<file path="config.mk">
export PLATFORM = ihp-sg13g2
export DESIGN_NAME = pri_enc_scan
export DESIGN_NICKNAME = d
export VERILOG_FILES = /design/src/rtl/pri_enc_scan.sv
export SDC_FILE = /design/constraint.sdc
export NUM_CORES = 1
export LEC_CHECK = 0
export BUFFER_PORTS_ARGS = -buffer_cell sg13g2_buf_2
export CAP_MARGIN = 0
export CORE_AREA = 30 30 93 96
export CTS_CLUSTER_DIAMETER = 30
export CTS_CLUSTER_SIZE = 7
export DETAILED_ROUTE_END_ITERATION = 6
export DIE_AREA = 0 0 123 126
export SETUP_SLACK_MARGIN = 0.1
export SLEW_MARGIN = 20
export SYNTH_ARGS = -nofsm -noshare
export SYNTH_HDL_FRONTEND = slang
export SYNTH_SLANG_ARGS = --single-unit
</file>
<file path="constraint.sdc">
create_clock -name clk -period 2.22 [get_ports clk]
set_clock_uncertainty 0.15 [all_clocks]
set_input_delay 0.222 -clock clk [delete_from_list [all_inputs] [get_ports clk]]
set_output_delay 0.222 -clock clk [all_outputs]
set_load 0.01 [all_outputs]
</file>
<file path="src/rtl/pri_enc_scan.sv">
// Registered request scanner: accepts a WIDTH-bit vector, then emits the index of
// each set bit once per beat in priority order, flagging the last one.
module pri_enc_scan #(
    parameter int WIDTH     = 8,
    parameter bit MSB_FIRST = 1'b1,
    localparam int IDXW     = $clog2(WIDTH)
) (
    input  logic             clk,
    input  logic             rst,
    input  logic             en,
    input  logic             in_valid,
    output logic             in_ready,
    input  logic [WIDTH-1:0] a,
    output logic             out_valid,
    input  logic             out_ready,
    output logic [IDXW-1:0]  out,
    output logic             out_last,
    output logic             out_zero
);

    typedef enum logic [1:0] {IDLE, SCAN, ZERO} state_t;

    state_t           state, state_n;
    logic [WIDTH-1:0] pending, pending_n;
    logic [IDXW-1:0]  idx;
    logic             last;
    logic             fire;

    // Priority index of pending; scan direction lets the last hit be the winner.
    always_comb begin
        idx = '0;
        if (MSB_FIRST) begin
            for (int i = 0; i < WIDTH; i++)
                if (pending[i]) idx = IDXW'(i);
        end else begin
            for (int i = WIDTH - 1; i >= 0; i--)
                if (pending[i]) idx = IDXW'(i);
        end
    end

    assign last = ((pending & (pending - WIDTH'(1))) == '0);

    always_comb begin
        in_ready  = en && (state == IDLE);
        out_valid = (state != IDLE);
        out       = (state == SCAN) ? idx : '0;
        out_last  = (state == SCAN) ? last : (state == ZERO);
        out_zero  = (state == ZERO);
    end

    assign fire = en && out_valid && out_ready;

    always_comb begin
        state_n   = state;
        pending_n = pending;
        case (state)
            IDLE: begin
                if (en && in_valid) begin
                    if (a != '0) begin
                        pending_n = a;
                        state_n   = SCAN;
                    end else begin
                        state_n   = ZERO;
                    end
                end
            end
            SCAN: begin
                if (fire) begin
                    pending_n = pending & ~(WIDTH'(1) << idx);
                    if (last) state_n = IDLE;
                end
            end
            ZERO: begin
                if (fire) state_n = IDLE;
            end
            default: begin
                state_n   = IDLE;
                pending_n = '0;
            end
        endcase
    end

    always_ff @(posedge clk) begin
        if (rst) begin
            state   <= IDLE;
            pending <= '0;
        end else begin
            state   <= state_n;
            pending <= pending_n;
        end
    end

endmodule
</file>
==> flow_metrics.tcl, run 1 <==
set metrics [dict create \
    root_buffer "buf_2" \
    grt.total_usage_pct 2.83 \
    synthDistinctLibCells 27 \
    io_buffers 19 \
    syn_inst 99 \
    antennaDiodeCount 0 \
    fin_crit_ns 1.54 \
    firstDrtPassIters 4 \
    critPathRequiredTime_ns 1.85 \
    route.detailed.drc 0 \
    nNetsFinal 145 \
    grt_max_degree 9 \
    num_vias 811 \
    dp_hpwl_um 2660 \
    clock_latency_ns 0.16 \
    grt-ovfl-total 0 \
    crit_arrival_ns 1.16 \
    worstSetupPathType "flop to output pin" \
    busiest_layer "Metal2" \
    path_max_fanout 5 \
    cts_buffer_depth 2 \
    yosys_warnings 1 \
    cts_buffers 3 \
    cts_tree "done" \
    rsz0062_at_grt "false" \
    numClockSinks 10 \
    use_metal3_pct 4.32 \
    crit_path_top_delay_cell "nor4_2" \
    grt_antenna_before_repair 0 \
    crit_chain "nor4_2, a21oi_1, nor4_1, a21o_1, buf_2" \
    initial_utilization_pct 34.3 \
    via_per_inst 6.24 \
    seq_area_frac_synth_pct 35.6 \
    syn_area_per_cell_um2 13.9 \
    netlist_area_um2 1380 \
    cts-resized-gates 0 \
    p_leak_nw 156 \
    cp-start-kind "flop" \
    n_tap_cell 0 \
    routed_wl_um 3170 \
    ys_ff_latch 10 \
    die_x_um 123 \
    grt_pass1_wl_um 4920 \
    ant_nets 0 \
    use_metal4_pct 0.209 \
    core_area_um2 4010 \
    floorplan.die.height_um 126 \
    fin_setup_tns_ns 0 \
    relSlewSlack_pct 90.2 \
    irDropWorstVdd_mv 1.85 \
    cp-end-kind "output pin" \
    setup_viol 0 \
    place_congestion 0.526 \
    p_per_area_nw_per_um2 273 \
    rows 17 \
    max_freq_mhz 651 \
    status "finished, final reports clean" \
    first_iter_violations 55 \
    drv_fanout 0 \
    grtUsagemetal2_pct 7.17 \
    drive_above_1_share_pct 21.5 \
    hp-class "input port to flop" \
    period_share_pct 69.2 \
    cts_setup_buffers 0 \
    htreeDepth 1 \
    io_pins 20 \
    wl_per_cell_um 24.4 \
    maxCapViolations 0 \
    postLayoutCoreUtil_pct 40.0 \
    syn2layout_area_growth_pct 16.3 \
    clk_pin_slew_worst_paths_ns 0.06 \
    dieArea_um2 15500 \
    worstMarginPinSlew_ns 0.247 \
    finalHoldViolCount 0 \
    grt_pass1_vias 772 \
    cts-hold-fix-buffers 0 \
    slowest_delay_ns 0.26 \
    maxSlewViolCount 0 \
]
[layout make-up]
cell class	instances	area (um^2)
clock buffers	3	27.2
fillers	260	2410
inverters	11	61.7
multi-input cells	74	757
flip-flops and latches	10	490
tie cells	10	72.6
repair buffers	22	194
[sequential cells by signal (all words and copies together), names as in the netlist]
signal	count
state	2
pending	8
[critical path: cells and delay by family, from the launching register on]
kind,cells,cell delay (ns)
AOI/OAI and AO/OA,2,0.23
and+or+nand+nor,2,0.45
DFF,1,0.23
buffers and inverters,1,0.08
[cells in the final DEF, fill, tap and decap left out, types with 2 or more instances in the layout]
master	netlist	routed
nand2b_1	4	4
a21o_1	2	2
a221oi_1	7	7
o21ai_1	5	5
buf_1	0	3
nor2b_1	2	2
a21oi_1	7	7
or2_1	2	2
buf_2	0	22
a22oi_1	8	8
mux2_1	2	2
nor2_1	6	6
and2_1	4	4
tiehi	1	10
inv_1	10	10
nand2_1	13	13
nor2_2	2	2
nand3_1	3	3
dfrbpq_1	10	10
[synth_stat cells, drive strengths merged]
cell	count	area [um^2]
buf	2	47.2
nand2	13	94.3
nor4	2	32.7
a21oi	7	63.5
nor2	8	65.3
a221oi	7	102
mux2	2	36.3
and2	4	36.3
a22oi	8	86.8
or2	2	18.1
o21ai	5	45.4
inv	11	61.7
a21o	2	25.4
or4	2	30.8
dlygate4sd2	1	14.5
nor2b	2	18.1
dfrbpq	10	490
nor3	2	25.4
and3	1	12.7
nand3	3	27.2
nand2b	4	36.3
tiehi	1	7.26
[worst paths after layout]
kind	startpoint	endpoint	slack, ns	cells past startpoint
setup / recovery	pending[4]	out_last	0.68	5
hold / removal	rst	state[1]	0.08	2
hold reg to reg	pending[0]	pending[0]	0.18	2
setup reg to reg	state[1]	pending[4]	0.91	5
[metrics by stage]
stage | cell area (um^2) | power (mW) | cells | worst slack (ns) | hold slack [ns]
after floorplan | 1440 | 0.348 | 108 | 1.07 | 0.144
after global placement | 1570 | 0.374 | 127 | 0.911 | 0.170
after detailed placement | 1570 | 0.376 | 127 | 0.889 | 0.171
after CTS | 1600 | 0.439 | 130 | 0.685 | 0.0671
after global routing | 1600 | 0.457 | 130 | 0.597 | 0.0680
final | 1600 | 0.437 | 130 | 0.683 | 0.0760
[where the power goes]
part | switching, mW | internal, mW
sequential | 0.00759 | 0.258
clock | 0.0366 | 0.0269
combinational | 0.0634 | 0.0445
[cell families after synthesis]
family / count (synthesis) / synth area share, %
AND/OR/NAND/NOR: 43 / 28.9
AO/OA/AOI/OAI: 29 / 23.4
buffers and inverters: 14 / 8.96
flip-flops: 10 / 35.6
multiplexers: 2 / 2.64
other: 1 / 0.527
[metal layers]
layer   vias up  routed length (um)
Metal1      414                   -
Metal2      367                1630
Metal3       30                1360
Metal4        0                 183
Metal5        -                   0
No activity file was read; power rests on OpenSTA's default activity.
==> run 2: changes to the inputs <==
==> constraint.sdc (replaced) <==
create_clock -name clk -period 1.2 [get_ports clk]
set_clock_uncertainty 0.15 [all_clocks]
set_input_delay 0.12 -clock clk [delete_from_list [all_inputs] [get_ports clk]]
set_output_delay 0.12 -clock clk [all_outputs]
set_load 0.01 [all_outputs]
==> run 2 against run 1 <==
  * The run now ends with negative setup slack unresolved
  * Non-clock buffer count is 32 higher
  * Clock power is 90% higher
  * Clock-buffer cell count stayed put
  * Combinational power grew to 2.7 times the previous value
  * Critical endpoint is now state[0]
  * Largest cell class unchanged
==> flow_metrics.tcl, run 2 (synthesis results as in run 1) <==
set metrics [dict create \
    status "finished, violations left" \
    failed_checks "negative setup slack" \
    ant_nets 0 \
    grt_pass1_vias 919 \
    crit_chain "buf_4, nor4_2, a21oi_1, nor4_2, buf_1, buf_1, buf_2, buf_2, buf_2, o21ai_1" \
    layout_commonest_cell "buf_2" \
    critPathRequiredTime_ns 1.10 \
    irDropWorstVdd_mv 2.53 \
    relSlewSlack_pct 90.7 \
    cp-start-kind "flop" \
    clk_pin_slew_worst_paths_ns 0.06 \
    cts_buffers 3 \
    crit_family "buffers and inverters" \
    syn2layout_area_growth_pct 43.0 \
    grt_pass1_wl_um 5770 \
    endpoint "state[0]" \
    first_iter_violations 65 \
    path_max_fanout 3 \
    maxCapViolations 0 \
    cp_num_buf_inv 6 \
    num-fill-cells 253 \
    grt-ovfl-total 0 \
    cp-end-kind "flop" \
    slowest_delay_ns 0.20 \
    dp_hpwl_um 2640 \
    reg_top3 "pending (8), state (2)" \
    p_leak_nw 136 \
    antennaDiodeCount 0 \
    worst_slack_ns -0.128 \
    reg2reg_to "state[0]" \
    cp-startpoint "pending[6]" \
    firstDrtPassIters 4 \
    floorplan.die.height_um 126 \
    maxSlewViolCount 0 \
    io_pins 20 \
    die_x_um 123 \
    via_per_inst 5.81 \
    route.detailed.drc 0 \
    grt_max_degree 9 \
    crit_arrival_ns 1.23 \
    multi_input_area_um2 798 \
    numClockSinks 10 \
    drive_above_1_share_pct 34.6 \
    grt.total_usage_pct 3.31 \
    hold_path_startpoint "a[0]" \
    worstMarginPinSlew_ns 0.232 \
    crit_path_frequent_cell "buf_2" \
    num_vias 941 \
    worstSetupPathType "flop to flop" \
    rows 17 \
    power_uw 911 \
    period_share_pct 111 \
    p_per_area_nw_per_um2 463 \
    grt_antenna_before_repair 0 \
    largest_reg_flops 8 \
    final_cell_mix "buf_2 (32), buf_1 (19), nand2_1 (11)" \
    clock_latency_ns 0.16 \
    drv_fanout 0 \
    io_buffers 19 \
    rsz0062_at_grt "true" \
    largest-register "pending" \
    cts_buffer_depth 2 \
    fin_crit_ns 1.33 \
    cts_tree "done" \
    htreeDepth 1 \
    nNetsFinal 177 \
    cp_num_cells 10 \
    ff2ff_setup_slack_ns -0.13 \
    dieArea_um2 15500 \
    routed_wl_um 3750 \
    hp-class "input port to flop" \
    max_freq_mhz 753 \
    setup_viol 4 \
    wl_per_cell_um 23.1 \
    finalHoldViolCount 0 \
    final_cells 162 \
    ff_latch_area_um2 503 \
    initial_utilization_pct 34.3 \
    n_tap_cell 0 \
    core_area_um2 4010 \
    whs_path_depth 3 \
    place_congestion 0.529 \
    r2r_start "pending[6]" \
    r2r_cells 10 \
    dpl.cell_count 136 \
    crit_path_top_delay_cell "dfrbpq_2" \
    root_buffer "buf_2" \
]
-- run 2: where the power goes --
part	internal (mW)	switching [mW]
Clock	0.0499	0.0712
Combinational	0.145	0.148
Sequential	0.481	0.0159
-- run 2: routing by layer --
layer / track usage, % / share of wire (%) / vias up / wire (um)
Metal1: - / - / 482 / -
Metal2: 9.41 / 57 / 427 / 2150
Metal3: 4.48 / 38 / 32 / 1440
Metal4: 0 / 4.4 / 0 / 164
Metal5: 0 / 0 / - / 0
-- run 2: metrics by stage --
stage	setup TNS [ns]	setup slack [ns]	hold WS, ns	instance area [um^2]	util [%]
2_1_floorplan	0	0.149	0.0839	1440	-
5_1_grt	-0.494	-0.181	0.00236	1970	49.1
3_5_place_dp	0	0.0343	0.160	1640	40.9
6_report	-0.263	-0.128	0.00416	1970	49.1
4_1_cts	-0.130	-0.0804	0.00199	1900	47.5
3_3_place_gp	0	0.0346	0.168	1640	40.9
-- run 2: final cells by class --
| cell class | count | share of cell area (%) |
|---|---|---|
| Timing Repair Buffer | 54 | 25.6 |
| Tie cell | 10 | 3.69 |
| Clock buffer | 3 | 1.38 |
| Multi-Input combinational cell | 74 | 40.6 |
| Inverter | 11 | 3.23 |
| Sequential cell | 10 | 25.5 |
-- run 2: what timing repair did --
item | CTS | global route
hold buffers | 4 | 0
endpoints found under the hold margin | 5 | 0
endpoints found under the setup margin | 14 | 14
setup buffers | 17 | 2
pin swaps | 6 | 14
resized for setup | 16 | 11
-- run 2: how the worst min path moves through the flow --
stage                 endpoint  slack, ns
finish              pending[0]      0.004
floorplan           pending[7]       0.08
detailed placement    state[1]       0.16
global placement      state[1]       0.17
CTS                 pending[5]      0.002
global route        pending[5]      0.002
-- run 2: worst reg2reg max path, delay by kind of cell, from the launching register on --
kind | cells | stage delay (ns)
flip-flops | 1 | 0.20
AND/OR/NAND/NOR | 2 | 0.29
AO/OA/AOI/OAI | 2 | 0.12
buffers and inverters | 6 | 0.46
==> run 3: changes to the inputs <==
--- a/config.mk
+++ b/config.mk
@@ -13,6 +13,7 @@
 export DETAILED_ROUTE_END_ITERATION = 6
 export DIE_AREA = 0 0 123 126
 export SETUP_SLACK_MARGIN = 0.1
+export SKIP_LAST_GASP = 1
 export SLEW_MARGIN = 20
 export SYNTH_ARGS = -nofsm -noshare
 export SYNTH_HDL_FRONTEND = slang
==> run 3 against run 2 <==
  * The flow still finishes with violations (negative setup slack)
  * Combinational power fell by 1%
  * Hold slack barely moved
  * Sequential power barely moved
  * Critical path depth did not move
  * Fmax rose by 0.82%
  * Total power fell by 0.40%
  * Register-to-register slack barely moved
  * Critical endpoint unchanged
  * Clock-buffer cell count did not move
==> flow_metrics.tcl, run 3 (synthesis results as in run 1) <==
set metrics [dict create \
    cp-startpoint "pending[6]" \
    power_uw 907 \
    cp_num_cells 10 \
    clk_pin_slew_worst_paths_ns 0.06 \
    slowest_delay_ns 0.20 \
    grt_max_degree 9 \
    failed_checks "negative setup slack" \
    grt_pass1_wl_um 5770 \
    cts_buffers 3 \
    crit_path_top_delay_cell "dfrbpq_2" \
    critPathRequiredTime_ns 1.10 \
    crit_arrival_ns 1.22 \
    r2r_start "pending[6]" \
    cts_tree "done" \
    route.detailed.drc 0 \
    rsz0062_at_grt "true" \
    rows 17 \
    final_cell_mix "buf_2 (30), buf_1 (21), nand2_1 (11)" \
    ff2ff_setup_slack_ns -0.12 \
    path_max_fanout 3 \
    syn2layout_area_growth_pct 42.7 \
    whs_path_depth 3 \
    place_congestion 0.529 \
    worst_slack_ns -0.117 \
    wl_metal3_um 1430 \
    clock_latency_ns 0.16 \
    fin_crit_ns 1.32 \
    largest-register "pending" \
    core_area_um2 4010 \
    worstSetupPathType "flop to flop" \
    root_buffer "buf_2" \
    maxSlewViolCount 0 \
    hp-class "input port to flop" \
    firstDrtPassIters 4 \
    wl_metal2_um 2160 \
    worstMarginPinSlew_ns 0.243 \
    cts_buffer_depth 2 \
    irDropWorstVdd_mv 3.29 \
    ant_nets 0 \
    relSlewSlack_pct 90.3 \
    htreeDepth 1 \
    num_vias 924 \
    nNetsFinal 177 \
    die_x_um 123 \
    numClockSinks 10 \
    status "finished, violations left" \
    setup_viol 4 \
    via_per_inst 5.70 \
    wl_per_cell_um 22.9 \
    largest_reg_flops 8 \
    max_freq_mhz 759 \
    finalHoldViolCount 0 \
    maxUsedRoutingLayer "Metal4" \
    floorplan.die.height_um 126 \
    initial_utilization_pct 34.3 \
    reg_top3 "pending (8), state (2)" \
    dp_hpwl_um 2640 \
    postLayoutCoreUtil_pct 49.0 \
    n_tap_cell 0 \
    grt_antenna_before_repair 0 \
    layout_commonest_cell "buf_2" \
    grt.total_usage_pct 3.31 \
    crit_family "buffers and inverters" \
    p_per_area_nw_per_um2 462 \
    routed_wl_um 3710 \
    io_pins 20 \
    period_share_pct 110 \
    antennaDiodeCount 0 \
    crit_path_frequent_cell "buf_1" \
    dieArea_um2 15500 \
    wl_metal4_um 123 \
    hold_path_startpoint "a[0]" \
    cp-end-kind "flop" \
    io_buffers 19 \
    drive_above_1_share_pct 33.3 \
    crit_chain "buf_4, nor4_2, a21oi_1, nor4_2, buf_1, buf_1, buf_2, buf_1, buf_1, o21ai_1" \
    cp-start-kind "flop" \
    cp_num_buf_inv 6 \
    grt_pass1_vias 917 \
    drv_fanout 0 \
    pre_cts_slack_ns 0.0343 \
    grt-ovfl-total 0 \
    p_leak_nw 136 \
    r2r_cells 10 \
    maxCapViolations 0 \
    first_iter_violations 60 \
]
## run 3: worst register-to-register path: stages, from the launching register on
cell	delay, ns
dfrbpq_2	0.20
buf_4	0.08
nor4_2	0.15
a21oi_1	0.07
nor4_2	0.14
buf_1	0.10
buf_1	0.06
buf_2	0.07
buf_1	0.06
buf_1	0.06
o21ai_1	0.05
## run 3: path summary, 6_finish.rpt
check | end
worst max-delay path | state[0]
worst max register to register | state[0]
worst min register to register | pending[2]
worst min-delay path | pending[0]
## run 3: final cells by class
class	instances	area (um^2)
Tie cell	10	72.6
Fill cell	252	2040
Multi-Input combinational cell	74	798
Timing Repair Buffer	54	501
Inverter	11	63.5
Clock buffer	3	27.2
Sequential cell	10	503
## run 3: repair_timing
item                                   4_1_cts  5_1_grt
hold buffers                                 4        0
setup buffers                               17        2
setup endpoints to repair                   14       14
endpoints found under the hold margin        5        0
resized for setup                           16        9
pin swaps                                    6       14
## run 3: per-layer routing
metal	vias up	global-route usage [%]
Metal1	482	-
Metal2	420	9.41
Metal3	22	4.48
Metal4	0	0
Metal5	-	0
## run 3: through the flow
stage,hold WS [ns],cells,area (um^2),TNS [ns]
final,0.00420,162,1970,-0.254
after global routing,0.00236,162,1970,-0.501
after CTS,0.00199,160,1900,-0.130
after detailed placement,0.160,136,1640,0
after global placement,0.168,136,1640,0
after floorplan,0.0839,108,1440,0
## run 3: where the power goes
group          switching [mW]  total [mW]  internal, mW
clock                  0.0710       0.121        0.0498
combinational           0.147       0.289         0.143
sequential             0.0157       0.497         0.481
